<file path="config.mk">
export PLATFORM = ihp-sg13g2
export DESIGN_NAME = alu_seq_flat
export DESIGN_NICKNAME = d
export VERILOG_FILES = /design/src/rtl/alu_seq_pkg.sv /design/src/rtl/alu_seq_if.sv /design/src/rtl/alu_seq_iter.sv /design/src/rtl/alu_seq.sv /design/src/flat_wrapper.sv
export SDC_FILE = /design/constraint.sdc
export NUM_CORES = 1
export LEC_CHECK = 0
export BUFFER_PORTS_ARGS = -buffer_cell sg13g2_buf_2
export CAP_MARGIN = 40
export CORE_MARGIN = 25
export CORE_UTILIZATION = 35
export DETAILED_ROUTE_END_ITERATION = 6
export PLACE_DENSITY = 0.61
export RECOVER_POWER = 50
export SLEW_MARGIN = 5
export SYNTH_ARGS = -nofsm -noshare
export SYNTH_HDL_FRONTEND = slang
export SYNTH_SLANG_ARGS = --single-unit
</file>
<file path="constraint.sdc">
create_clock -name clk -period 4.5 [get_ports clk]
set_input_delay 0.675 -clock clk [delete_from_list [all_inputs] [get_ports clk]]
set_output_delay 0.675 -clock clk [all_outputs]
set_load 0.005 [all_outputs]
</file>
<file path="src/rtl/alu_seq_pkg.sv">
// rtl/alu_seq_pkg.sv - Opcodes, FSM states, flag record and counter sizing for alu_seq
package alu_seq_pkg;

  localparam logic [3:0] OP_ADD  = 4'h0;
  localparam logic [3:0] OP_ADC  = 4'h1;
  localparam logic [3:0] OP_SUB  = 4'h2;
  localparam logic [3:0] OP_SBC  = 4'h3;
  localparam logic [3:0] OP_AND  = 4'h4;
  localparam logic [3:0] OP_OR   = 4'h5;
  localparam logic [3:0] OP_XOR  = 4'h6;
  localparam logic [3:0] OP_NOT  = 4'h7;
  localparam logic [3:0] OP_SHL  = 4'h8;
  localparam logic [3:0] OP_SHR  = 4'h9;
  localparam logic [3:0] OP_ROL  = 4'hA;
  localparam logic [3:0] OP_ROR  = 4'hB;
  localparam logic [3:0] OP_MUL  = 4'hC;
  localparam logic [3:0] OP_DIV  = 4'hD;
  localparam logic [3:0] OP_CMP  = 4'hE;
  localparam logic [3:0] OP_PASS = 4'hF;

  typedef enum logic {
    ST_IDLE = 1'b0,
    ST_ITER = 1'b1
  } state_t;

  typedef struct packed {
    logic zero;
    logic acarry;
    logic lcarry;
    logic sign;
    logic overflow;
  } flags_t;

  // Iteration counter must hold the value WIDTH itself.
  function automatic int cnt_bits(input int width);
    return $clog2(width + 1);
  endfunction

endpackage

</file>
<file path="src/rtl/alu_seq_if.sv">
// rtl/alu_seq_if.sv - Operand handshake, result/flag and data-bus signals of alu_seq
interface alu_seq_if #(
  parameter int WIDTH = 8
);
  logic             op_valid;
  logic             op_ready;
  logic [3:0]       operation;
  logic [WIDTH-1:0] lhs_in;
  logic [WIDTH-1:0] rhs_in;
  logic             result_valid;
  logic [WIDTH-1:0] result;
  logic [WIDTH-1:0] result_hi;
  logic             assert_bus;
  logic [WIDTH-1:0] bus_out;
  logic             bus_en;
  logic             flag_zero;
  logic             flag_acarry;
  logic             flag_lcarry;
  logic             flag_sign;
  logic             flag_overflow;

  modport master (
    output op_valid, operation, lhs_in, rhs_in, assert_bus,
    input  op_ready, result_valid, result, result_hi, bus_out, bus_en,
    input  flag_zero, flag_acarry, flag_lcarry, flag_sign, flag_overflow
  );

  modport slave (
    input  op_valid, operation, lhs_in, rhs_in, assert_bus,
    output op_ready, result_valid, result, result_hi, bus_out, bus_en,
    output flag_zero, flag_acarry, flag_lcarry, flag_sign, flag_overflow
  );

endinterface

</file>
<file path="src/rtl/alu_seq_iter.sv">
// rtl/alu_seq_iter.sv - Iterative shift-add multiplier; restoring divider when ALU_DIV_EN is defined
// lo/hi present the result of the step taken at the coming edge, so done marks the final step.
module alu_seq_iter
  import alu_seq_pkg::*;
#(
  parameter int WIDTH = 8
) (
  input  logic             clk,
  input  logic             rst_n,
  input  logic             start,
  input  logic             is_div,
  input  logic [WIDTH-1:0] lhs,
  input  logic [WIDTH-1:0] rhs,
  output logic             done,
  output logic [WIDTH-1:0] lo,
  output logic [WIDTH-1:0] hi
);

  localparam int CW = cnt_bits(WIDTH);

  logic [CW-1:0]    cnt;
  logic [WIDTH-1:0] acc_hi;
  logic [WIDTH-1:0] acc_lo;
  logic [WIDTH-1:0] opnd;
  logic [WIDTH:0]   mul_sum;
  logic [WIDTH-1:0] mul_hi;
  logic [WIDTH-1:0] mul_lo;

  // Multiplier sits in acc_lo and is consumed LSB first while the product shifts in from the top.
  assign mul_sum = {1'b0, acc_hi} + (acc_lo[0] ? {1'b0, opnd} : {(WIDTH + 1){1'b0}});
  assign mul_hi  = mul_sum[WIDTH:1];
  assign mul_lo  = {mul_sum[0], acc_lo[WIDTH-1:1]};

`ifdef ALU_DIV_EN
  logic             div_mode;
  logic [WIDTH:0]   shifted;
  logic [WIDTH-1:0] diff;
  logic             fits;

  // A zero divisor always fits, yielding an all-ones quotient and the dividend as remainder.
  assign shifted = {acc_hi, acc_lo[WIDTH-1]};
  assign fits    = (shifted >= {1'b0, opnd});
  assign diff    = shifted[WIDTH-1:0] - opnd;
  assign hi      = div_mode ? (fits ? diff : shifted[WIDTH-1:0]) : mul_hi;
  assign lo      = div_mode ? {acc_lo[WIDTH-2:0], fits} : mul_lo;

  always_ff @(posedge clk or negedge rst_n) begin
    if (!rst_n) begin
      div_mode <= 1'b0;
    end else if (start) begin
      div_mode <= is_div;
    end
  end
`else
  logic unused_is_div;
  assign unused_is_div = is_div;
  assign hi            = mul_hi;
  assign lo            = mul_lo;
`endif

  assign done = (cnt == CW'(1));

  always_ff @(posedge clk or negedge rst_n) begin
    if (!rst_n) begin
      cnt    <= '0;
      acc_hi <= '0;
      acc_lo <= '0;
      opnd   <= '0;
    end else if (start) begin
      cnt    <= CW'(WIDTH);
      acc_hi <= '0;
      acc_lo <= lhs;
      opnd   <= rhs;
    end else if (cnt != '0) begin
      cnt    <= cnt - CW'(1);
      acc_hi <= hi;
      acc_lo <= lo;
    end
  end

endmodule

</file>
<file path="src/rtl/alu_seq.sv">
// rtl/alu_seq.sv - Multi-cycle ALU with registered result/flags and iterative MUL
// Defining ALU_DIV_EN turns opcode D into an iterative unsigned divide.
module alu_seq
  import alu_seq_pkg::*;
#(
  parameter int WIDTH = 8
) (
  input logic       clk,
  input logic       rst_n,
  alu_seq_if.slave  bus
);

  localparam int MSB = WIDTH - 1;

  state_t           state;
  state_t           state_nx;
  logic             accept;
  logic             is_iter_op;
  logic             is_div_op;
  logic             start;
  logic             iter_done;
  logic [WIDTH-1:0] iter_lo;
  logic [WIDTH-1:0] iter_hi;

  logic [WIDTH-1:0] res_q;
  logic [WIDTH-1:0] res_hi_q;
  logic             res_valid_q;
  flags_t           flags_q;
  flags_t           sc_flags;
  flags_t           it_flags;

  logic [3:0]       op;
  logic [WIDTH-1:0] lhs;
  logic [WIDTH-1:0] rhs;
  logic [WIDTH-1:0] add_b;
  logic [WIDTH-1:0] sc_res;
  logic [WIDTH:0]   sum;
  logic             cin;
  logic             sc_wr_res;
  logic             sc_upd_zs;

  assign op            = bus.operation;
  assign lhs           = bus.lhs_in;
  assign rhs           = bus.rhs_in;
  assign bus.op_ready  = (state == ST_IDLE);
  assign accept        = bus.op_valid & bus.op_ready;
  assign is_div_op     = (op == OP_DIV);

`ifdef ALU_DIV_EN
  assign is_iter_op = (op == OP_MUL) || is_div_op;
`else
  assign is_iter_op = (op == OP_MUL);
`endif

  always_ff @(posedge clk or negedge rst_n) begin
    if (!rst_n) begin
      state <= ST_IDLE;
    end else begin
      state <= state_nx;
    end
  end

  always_comb begin
    state_nx = state;
    start    = 1'b0;
    case (state)
      ST_IDLE: begin
        if (accept && is_iter_op) begin
          start    = 1'b1;
          state_nx = ST_ITER;
        end
      end
      ST_ITER: begin
        if (iter_done) begin
          state_nx = ST_IDLE;
        end
      end
    endcase
  end

  alu_seq_iter #(
    .WIDTH(WIDTH)
  ) u_iter (
    .clk    (clk),
    .rst_n  (rst_n),
    .start  (start),
    .is_div (is_div_op),
    .lhs    (lhs),
    .rhs    (rhs),
    .done   (iter_done),
    .lo     (iter_lo),
    .hi     (iter_hi)
  );

  // Subtraction is addition of ~rhs; acarry therefore reads as "no borrow".
  always_comb begin
    add_b = rhs;
    cin   = 1'b0;
    case (op)
      OP_ADC:         cin = flags_q.acarry;
      OP_SUB, OP_CMP: begin
        add_b = ~rhs;
        cin   = 1'b1;
      end
      OP_SBC: begin
        add_b = ~rhs;
        cin   = flags_q.acarry;
      end
      default: ;
    endcase
    sum = {1'b0, lhs} + {1'b0, add_b} + {{WIDTH{1'b0}}, cin};
  end

  always_comb begin
    sc_res    = '0;
    sc_flags  = flags_q;
    sc_wr_res = 1'b1;
    sc_upd_zs = 1'b1;
    case (op)
      OP_ADD, OP_ADC, OP_SUB, OP_SBC, OP_CMP: begin
        sc_res            = sum[MSB:0];
        sc_flags.acarry   = sum[WIDTH];
        sc_flags.overflow = (lhs[MSB] ^ sum[MSB]) & (add_b[MSB] ^ sum[MSB]);
        sc_wr_res         = (op != OP_CMP);
      end
      OP_AND, OP_OR, OP_XOR, OP_NOT, OP_PASS: begin
        sc_flags.acarry   = 1'b0;
        sc_flags.overflow = 1'b0;
        case (op)
          OP_AND:  sc_res = lhs & rhs;
          OP_OR:   sc_res = lhs | rhs;
          OP_XOR:  sc_res = lhs ^ rhs;
          OP_NOT:  sc_res = ~lhs;
          default: sc_res = rhs;
        endcase
      end
      OP_SHL, OP_SHR, OP_ROL, OP_ROR: begin
        sc_flags.overflow = 1'b0;
        case (op)
          OP_SHL: begin
            sc_res          = {lhs[MSB-1:0], 1'b0};
            sc_flags.lcarry = lhs[MSB];
          end
          OP_SHR: begin
            sc_res          = {1'b0, lhs[MSB:1]};
            sc_flags.lcarry = lhs[0];
          end
          OP_ROL: begin
            sc_res          = {lhs[MSB-1:0], flags_q.lcarry};
            sc_flags.lcarry = lhs[MSB];
          end
          default: begin
            sc_res          = {flags_q.lcarry, lhs[MSB:1]};
            sc_flags.lcarry = lhs[0];
          end
        endcase
      end
      default: begin
        // Only opcode D reaches here without the divider: a no-op that still acknowledges.
        sc_wr_res = 1'b0;
        sc_upd_zs = 1'b0;
      end
    endcase
    if (sc_upd_zs) begin
      sc_flags.zero = ~|sc_res;
      sc_flags.sign = sc_res[MSB];
    end
  end

`ifdef ALU_DIV_EN
  logic iter_div;
  logic div_zero;

  always_ff @(posedge clk or negedge rst_n) begin
    if (!rst_n) begin
      iter_div <= 1'b0;
      div_zero <= 1'b0;
    end else if (start) begin
      iter_div <= is_div_op;
      div_zero <= ~|rhs;
    end
  end
`endif

  always_comb begin
    it_flags          = flags_q;
    it_flags.zero     = ~|{iter_hi, iter_lo};
    it_flags.acarry   = |iter_hi;
    it_flags.sign     = iter_hi[MSB];
    it_flags.overflow = 1'b0;
`ifdef ALU_DIV_EN
    if (iter_div) begin
      it_flags.zero     = ~|iter_lo;
      it_flags.acarry   = 1'b0;
      it_flags.sign     = iter_lo[MSB];
      it_flags.overflow = div_zero;
    end
`endif
  end

  always_ff @(posedge clk or negedge rst_n) begin
    if (!rst_n) begin
      res_q       <= '0;
      res_hi_q    <= '0;
      flags_q     <= '0;
      res_valid_q <= 1'b0;
    end else begin
      res_valid_q <= 1'b0;
      if (accept && !is_iter_op) begin
        res_valid_q <= 1'b1;
        flags_q     <= sc_flags;
        if (sc_wr_res) begin
          res_q    <= sc_res;
          res_hi_q <= '0;
        end
      end else if (state == ST_ITER && iter_done) begin
        res_valid_q <= 1'b1;
        flags_q     <= it_flags;
        res_q       <= iter_lo;
        res_hi_q    <= iter_hi;
      end
    end
  end

  assign bus.result        = res_q;
  assign bus.result_hi     = res_hi_q;
  assign bus.result_valid  = res_valid_q;
  assign bus.flag_zero     = flags_q.zero;
  assign bus.flag_acarry   = flags_q.acarry;
  assign bus.flag_lcarry   = flags_q.lcarry;
  assign bus.flag_sign     = flags_q.sign;
  assign bus.flag_overflow = flags_q.overflow;
  assign bus.bus_out       = res_q;
  assign bus.bus_en        = ~bus.assert_bus;

endmodule

</file>
<file path="src/flat_wrapper.sv">
// flat-port wrapper written by rule: the top's interface ports become plain ports
module alu_seq_flat import alu_seq_pkg::*;
#(
  parameter int WIDTH = 8
)
  (clk, rst_n, bus_op_valid, bus_operation, bus_lhs_in, bus_rhs_in, bus_assert_bus, bus_op_ready, bus_result_valid, bus_result, bus_result_hi, bus_bus_out, bus_bus_en, bus_flag_zero, bus_flag_acarry, bus_flag_lcarry, bus_flag_sign, bus_flag_overflow);
  alu_seq_if #(.WIDTH(WIDTH)) bus_i ();
  input logic clk;
  input logic rst_n;
  input wire logic [$bits(bus_i.op_valid)-1:0] bus_op_valid;
  input wire logic [$bits(bus_i.operation)-1:0] bus_operation;
  input wire logic [$bits(bus_i.lhs_in)-1:0] bus_lhs_in;
  input wire logic [$bits(bus_i.rhs_in)-1:0] bus_rhs_in;
  input wire logic [$bits(bus_i.assert_bus)-1:0] bus_assert_bus;
  output wire logic [$bits(bus_i.op_ready)-1:0] bus_op_ready;
  output wire logic [$bits(bus_i.result_valid)-1:0] bus_result_valid;
  output wire logic [$bits(bus_i.result)-1:0] bus_result;
  output wire logic [$bits(bus_i.result_hi)-1:0] bus_result_hi;
  output wire logic [$bits(bus_i.bus_out)-1:0] bus_bus_out;
  output wire logic [$bits(bus_i.bus_en)-1:0] bus_bus_en;
  output wire logic [$bits(bus_i.flag_zero)-1:0] bus_flag_zero;
  output wire logic [$bits(bus_i.flag_acarry)-1:0] bus_flag_acarry;
  output wire logic [$bits(bus_i.flag_lcarry)-1:0] bus_flag_lcarry;
  output wire logic [$bits(bus_i.flag_sign)-1:0] bus_flag_sign;
  output wire logic [$bits(bus_i.flag_overflow)-1:0] bus_flag_overflow;
  assign bus_i.op_valid = bus_op_valid;
  assign bus_i.operation = bus_operation;
  assign bus_i.lhs_in = bus_lhs_in;
  assign bus_i.rhs_in = bus_rhs_in;
  assign bus_i.assert_bus = bus_assert_bus;
  assign bus_op_ready = bus_i.op_ready;
  assign bus_result_valid = bus_i.result_valid;
  assign bus_result = bus_i.result;
  assign bus_result_hi = bus_i.result_hi;
  assign bus_bus_out = bus_i.bus_out;
  assign bus_bus_en = bus_i.bus_en;
  assign bus_flag_zero = bus_i.flag_zero;
  assign bus_flag_acarry = bus_i.flag_acarry;
  assign bus_flag_lcarry = bus_i.flag_lcarry;
  assign bus_flag_sign = bus_i.flag_sign;
  assign bus_flag_overflow = bus_i.flag_overflow;
  alu_seq #(.WIDTH(WIDTH)) u_core (.clk(clk), .rst_n(rst_n), .bus(bus_i));
endmodule
</file>
Word-level counts from Yosys, hierarchy flattened
Index checks and enable logic that the tools add are counted.

word-level totals
  register bits = 51
  input port bits = 24
  output and inout bits = 32
  word-level logic and storage cells = 109

operators by class
  $add $sub $neg = 4
  equal/unequal tests = 20
  multiplexer cells = 34
  bitwise operators = 11
  reduce and logical (&&, ||, !) cells = 27

operators with widths
  operator            count
  $mux 8              12
  $pmux 8 s3          2
  $pmux 8 s4          1
  $eq 4x4->1 const B  7
  $eq 4x3->1 const B  4
  $not 8->8           2
  $reduce_or 16->1    1
  $reduce_or 8->1     2
  $reduce_or 14->1    1
  $mux 1              10
  $mux 5              2
  $pmux 1 s2          5
  $reduce_and 2->1    5
  $reduce_or 5->1     2
  $add 8x8->9         1
  $add 8x9->9         1
  $add 9x1->9         1
  $reduce_or 9->1     1
  $and 8x8->8         1
  $eq 4x1->1 const B  2
  $eq 4x2->1 const B  2
  $mux 4              2
  $or 8x8->8          1
  $xor 8x8->8         1
  15 further kinds    27

Logic depth before layout (Yosys ltp)
Gate-level depths: netlist (run 1).

  depth in word-level cells = 10
  depth in mapped cells = 14

Hierarchy
Synthesis (run 1) repeated with hierarchy kept, for this count alone.

second synthesis, totals
  cells, all modules = 617
  area, all modules = 8082.4 um^2

modules (own cells, without submodules)
  module        times used  cells each  area each (um^2)  sequential area each (um^2)
  alu_seq       1           396         4872.8            1126.7
  alu_seq_iter  1           221         3209.6            1371.7

Worst setup path after synthesis (run 1)
Ideal clock, no wire load.

  path kind = input port to flip-flop
  start = in bus_operation[3]
  end = reg u_core.flags_q (netlist bit u_core.bus.flag_acarry)
  data arrival time = 2.308 ns
  path slack = 2.053 ns
  cell stages on the path = 14
  path through = buf_8 and2_1 buf_4 a22oi_1 buf_2 xnor2_1 a221oi_1 buf_4 a221oi_1 nor2_2 a221oi_1 and2_2 a21oi_2 a221oi_1

on the way
  word-level cells in the longest chain between the ends = 7

ends and longest elaborated chain
  item                                      line                           text
  start, declared                           flat_wrapper.sv:11             input wire logic [$bits(bus_i.operation)-1:0] bus_operation;
  $eq 4x2->1 or $eq 4x4->1 (tied branches)  alu_seq.sv:99, alu_seq.sv:119
  $reduce_or 3->1 (no source line)          -
  $mux 8                                    -
  $add 8x8->9                               alu_seq.sv:111                 sum = {1'b0, lhs} + {1'b0, add_b} + {{WIDTH{1'b0}}, cin};
  $add 9x1->9                               alu_seq.sv:111
  $pmux 1 s2                                alu_seq.sv:119                 case (op)
  $mux 5                                    alu_seq.sv:209                 if (accept && !is_iter_op) begin
  end signal, assigned                      alu_seq.sv:211                 flags_q <= sc_flags;
  end signal, assigned                      alu_seq.sv:218                 flags_q <= it_flags;
  end, declared                             alu_seq.sv:28                  flags_t flags_q;

Parallel ways exist; a longest one is shown, timed or not.
A chain may end at the register's enable or synchronous reset.

Final worst setup path (run 1)
  start = in bus_operation[1]
  end = reg u_core.flags_q (netlist bit u_core.bus.flag_acarry)

The elaborated chain is that of the path after synthesis.

==> results of run 1 <==
cell families after synthesis:
family / count (synthesis) / synth area share [%]
AND/OR/NAND/NOR: 215 / 23.6
buffers and inverters: 80 / 7.89
multiplexers: 21 / 4.94
flip-flops: 51 / 32.2
XOR/XNOR: 46 / 8.61
AO/OA/AOI/OAI: 176 / 22.8
cell type report:
cell class	count	area [um2]	share of cell area, %
repair buffers	102	782	9.48
clock inverters	5	27.2	0.330
multi-input cells	458	4640	56.3
clock buffers	9	212	2.57
flip-flops and latches	51	2500	30.3
inverters	15	81.6	0.990
cells in the final DEF, fill, tap and decap left out, types with 20 or more instances in the layout:
cell type and count:
a21oi_1 56, a22oi_1 20, and2_1 21, buf_1 79, buf_2 23, dfrbpq_1 51
inv_1 20, mux2_1 20, nand2_1 61, nor2_1 53, o21ai_1 72, xnor2_1 28
sequential cells by signal (all words and copies together) (netlist names):
| name | cells |
|---|---|
| u_core.bus.flag_acarry | 1 |
| u_core.bus.result_valid | 1 |
| u_core.u_iter.opnd | 8 |
| u_core.bus.flag_overflow | 1 |
| u_core.state | 1 |
| u_core.bus.flag_sign | 1 |
| u_core.u_iter.cnt | 4 |
| u_core.bus.flag_zero | 1 |
| u_core.bus.result_hi | 8 |
| u_core.bus.flag_lcarry | 1 |
| u_core.u_iter.acc_lo | 8 |
| u_core.bus.bus_out | 8 |
| u_core.u_iter.acc_hi | 8 |
worst reg2reg max path: stages (launching register included):
cell and delay, ps:
dfrbpq_1 230, mux2_1 140, a22oi_1 160, o21ai_1 140
a221oi_1 230, a221oi_1 350, nor2_2 130, a221oi_1 330
and2_2 210, a21oi_2 60, a221oi_1 150
routing by layer:
| metal | part of all wire, % | vias up | wire length, um | global-route usage (%) |
|---|---|---|---|---|
| Metal5 | 0 | - | 0 | 0 |
| Metal4 | 2.6 | 0 | 469 | 0 |
| Metal3 | 48 | 99 | 8690 | 10.4 |
| Metal2 | 49 | 1973 | 8920 | 14.7 |
| Metal1 | - | 2165 | - | - |
power by group through the flow:
stage	registers (mW)	clock network (mW)	logic, mW
finish	0.594	0.268	0.152
detailed placement	0.600	0	0.151
global placement	0.600	0	0.148
floorplan	0.600	0	0.111
global route	0.594	0.287	0.168
CTS	0.595	0.272	0.151
per-stage QoR:
step	util [%]	instance area (um2)
4_1_cts	39.0	8300
2_1_floorplan	-	7750
3_3_place_gp	37.9	8070
5_1_grt	38.7	8250
3_5_place_dp	37.9	8070
6_report	38.7	8250
worst paths after layout:
path                                         start                       to  slack, ps
max in group asynchronous                    rst_n    u_core.bus.bus_out[3]       2930
hold / removal             u_core.bus.result_hi[7]  u_core.bus.result_hi[7]        280
setup reg to reg            u_core.bus.flag_acarry   u_core.bus.flag_acarry       2220
min in group asynchronous                    rst_n  u_core.bus.result_hi[2]        740
hold reg to reg            u_core.bus.result_hi[7]  u_core.bus.result_hi[7]        280
setup / recovery                  bus_operation[1]   u_core.bus.flag_acarry       1240
==> flow_summary.toml, run 1 <==
[synth]
syn_area_mm2 = 0.00775
ys_ff_latch = 51
synth_warnings = 1
synth_top_area_share_pct = 32.2
yosysMostFrequentCell = "o21ai_1"
syn-num-nets = 613
ys.flop_type = "dfrbpq_1"
yosysSeqAreaShare_pct = 32.2
synth_commonest_cells = "o21ai_1, nand2_1, a21oi_1"
synthCells = 589
yosysTopAreaCell = "dfrbpq_1"
avgSynthCellArea_um2 = 13.2
synth_cell_types = 33
synth.area.top_cells = "dfrbpq_1, o21ai_1, a21oi_1"

[final_layout]
nFillCells = 1431
syn2layout_area_growth_pct = 6.34
drive_gt1_share_pct = 5.94
finalNetCount = 661
instances_no_fill = 640
diodes = 0

[setup_path]
crit_cells = 14
crit_buf_inv = 4
end_kind = "flip-flop"
max_stage_delay_ps = 350
crit_path_max_fanout = 8
crit_family = "compound AO/OA/AOI/OAI gates"
arrival_ps = 3300
cp_cell_sequence = "buf_2 -> buf_1 -> buf_1 -> buf_1 -> mux2_1 -> a22oi_1 -> o21ai_1 -> a221oi_1 -> a221oi_1 -> nor2_2 -> a221oi_1 -> and2_2 -> a21oi_2 -> a221oi_1"
r2r_cells = 10
cp-start-kind = "input pin"
crit_type = "in -> reg"
cp_common_cell = "a221oi_1"
crit_required_ps = 4530
crit_path_top_delay_cell = "a221oi_1"

[sta]
setup_viol = 0
timing.final.crit_share_pct = 72.5
finalCriticalPeriod_ps = 3260
rsz0062_at_grt = "no"
tightest_slew_ps = 518
hold_slack_ps = 276
drv_fanout = 0
drv_slew = 0
hold_viol = 0
max-slew-margin-rel_pct = 79.3
fmax_mhz = 306
tns_ps = 0
setup_ws_ps = 1240
skew_ps = 4.00

[floorplan]
placementRows = 38
start_util_pct = 36.4
die-area_mm2 = 0.0395
die_w_um = 199
coreArea_mm2 = 0.0213
ios = 56
chipHeight_um = 199
nWellTaps = 0

[detailed_routing]
viasPerCell = 6.62
wl_um = 18100
postRouteAntennaNets = 0
wl_per_cell_um = 28.2
drt_pre_antenna_iters = 4
drtIter0Drc = 281
vias = 4237
drc = 0

[placed_design]
dp_slack_ps = 1140
io_buffers = 55
dp.cells = 626
dpl.hpwl_um = 14700
gp_congestion = 0.501

[cts]
cts_buffers = 9
clockRootBuffer = "buf_8"
cts_resized = 0
cts_setup_buffers = 0
holdBufCountCts = 0
cts.sinks = 51
cts_tree = "done"
insertion_delay_ps = 180
h-tree-depth = 3
clockBufferDepth = 2
clk_pin_slew_ps = 30

[pwr]
switching_share_pct = 20.9
power_density_mw_per_mm2 = 123
ir_worst_vdd_mv = 1.46
clock_power_share_pct = 26.4
p_total_mw = 1.01
power.leakage_nw = 838
p_seq_share_pct = 58.6
p_sw_mw = 0.212
pwr-share-comb_pct = 15.0
intPower_mw = 0.801

[job]
drv_cap = 0

[outcome]
run_status = "completed"

[global_routing]
grt_pass1_vias = 4350
antenna_found_initial = 0
grt_pass1_wl_um = 28300
grt_max_degree = 9
grt_use_total_pct = 6.16
grt_overflow = 0

[worst_hold_path]
hold_path_class = "reg -> reg"
whs_path_depth = 2
Power figures use the tool's default switching activity.
==> inputs of run 2 (changes only) <==
==> constraint.sdc (replaced) <==
create_clock -name clk -period 3.1 [get_ports clk]
set_input_delay 0.465 -clock clk [delete_from_list [all_inputs] [get_ports clk]]
set_output_delay 0.465 -clock clk [all_outputs]
set_load 0.005 [all_outputs]
==> run 2 against run 1 <==
Against the previous run:
- global-route usage about the same
- first-iteration DRC count fell by 6.8%
- die area stayed put
- clock skew rose by 2.6 ps
- sequential power up 45%
- worst hold slack improved by 2.0 ps
- clock power grew 45%
- critical endpoint unchanged
- largest power group unchanged
==> flow_summary.toml, run 2 (same netlist as run 1, synthesis figures left out) <==
[global_routing]
grt_max_degree = 9
antenna_found_initial = 0
grt_pass1_wl_um = 28300
grt_use_total_pct = 6.15
grt_overflow = 0
grt_pass1_vias = 4263

[floorplan]
ios = 56
nWellTaps = 0
die-area_mm2 = 0.0395
start_util_pct = 36.4
placementRows = 38
coreArea_mm2 = 0.0213
chipHeight_um = 199
die_w_um = 199

[sta]
skew_ps = 6.55
drv_fanout = 0
tightest_slew_ps = 433
fmax_mhz = 374
finalCriticalPeriod_ps = 2670
max-slew-margin-rel_pct = 82.7
drv_slew = 0
setup_viol = 0
hold_viol = 0
rsz0062_at_grt = "no"
timing.final.crit_share_pct = 86.2
tns_ps = 0

[cts]
insertion_delay_ps = 180
cts_resized = 0
clk_pin_slew_ps = 30
cts_tree = "done"
cts_buffers = 9
cts_setup_buffers = 0
clockBufferDepth = 2
cts.sinks = 51
holdBufCountCts = 0
h-tree-depth = 3
clockRootBuffer = "buf_8"

[final_layout]
final_cell_mix = "buf_1, o21ai_1, nand2_1, a21oi_1, nor2_1"
drive_gt1_share_pct = 5.76
instances_no_fill = 642
syn2layout_area_growth_pct = 6.50
final_area_mm2 = 0.00826
finalNetCount = 663
diodes = 0
final_common_cell = "buf_1"

[outcome]
run_status = "completed"

[pwr]
power_density_mw_per_mm2 = 178
p_total_mw = 1.47
power.leakage_nw = 840
ir_worst_vdd_mv = 2.29

[placed_design]
dpl_cell_area_mm2 = 0.00808
dpl.hpwl_um = 14800
gp_congestion = 0.524
io_buffers = 55
dp.cells = 628

[setup_path]
cp_common_cell = "a221oi_1"
crit_path_max_fanout = 8
crit_type = "in -> reg"
cp-start-kind = "input pin"
arrival_ps = 2700
cp_cell_sequence = "buf_2 -> buf_1 -> and2_1 -> a22oi_1 -> xnor2_1 -> a221oi_1 -> a221oi_1 -> nor2_2 -> a221oi_1 -> and2_2 -> a21oi_2 -> a221oi_1"
crit_required_ps = 3130
crit_path_top_delay_cell = "a221oi_1"
max_stage_delay_ps = 330
end_kind = "flip-flop"

[detailed_routing]
drc = 0
drt_pre_antenna_iters = 5
wl_metal3_um = 8480
postRouteAntennaNets = 0
wl_metal4_um = 713
wl_per_cell_um = 28.4
drtIter0Drc = 262
wl_um = 18200
wl_metal2_um = 9000
viasPerCell = 6.68
vias = 4291

[job]
drv_cap = 0

[worst_hold_path]
hold_path_class = "reg -> reg"
==> run 2: layer usage <==
metal | GRT usage (%) | vias up | share of wire [%]
Metal4 | 0 | 2 | 3.9
Metal3 | 10.2 | 137 | 47
Metal5 | 0 | - | 0.071
Metal1 | - | 2172 | -
Metal2 | 14.9 | 1980 | 49
==> run 2: area by class of cell <==
| type | instances | area [um2] |
|---|---|---|
| inverter | 15 | 81.6 |
| multi-input combinational | 458 | 4640 |
| clock buffer | 9 | 212 |
| timing repair buffer | 104 | 795 |
| clock inverter | 5 | 27.2 |
| sequential | 51 | 2500 |
| fill | 1414 | 13000 |
==> run 2: worst paths after layout <==
check	start	end	slack [ps]	cells past startpoint
worst max-delay path	bus_operation[2]	u_core.bus.flag_acarry	430	12
worst min-delay path	u_core.bus.result_hi[7]	u_core.bus.result_hi[7]	280	2
worst max register to register	u_core.bus.flag_acarry	u_core.bus.flag_zero	870	10
worst min register to register	u_core.bus.result_hi[7]	u_core.bus.result_hi[7]	280	2
max in group asynchronous	rst_n	u_core.bus.flag_acarry	1840	4
min in group asynchronous	rst_n	u_core.bus.result_hi[0]	530	1
==> run 2: per-stage QoR <==
stage,hold WS (ps),util (%),setup WS (ps)
2_1_floorplan,268,-,863
3_3_place_gp,270,37.9,440
3_5_place_dp,272,37.9,285
4_1_cts,283,39.0,497
5_1_grt,298,38.8,250
6_report,278,38.8,426
==> run 2: where the power goes <==
group	internal (mW)	switching (mW)	total [mW]
combinational	0.0848	0.136	0.221
sequential	0.860	0.00302	0.863
clock	0.219	0.169	0.388
total	1.16	0.308	1.47
==> run 2: worst max-delay path: cells and delay by family <==
family | cells | cell delay (ps)
compound gates | 6 | 1360
xor+xnor | 1 | 200
buf+inv | 2 | 210
simple gates | 3 | 450
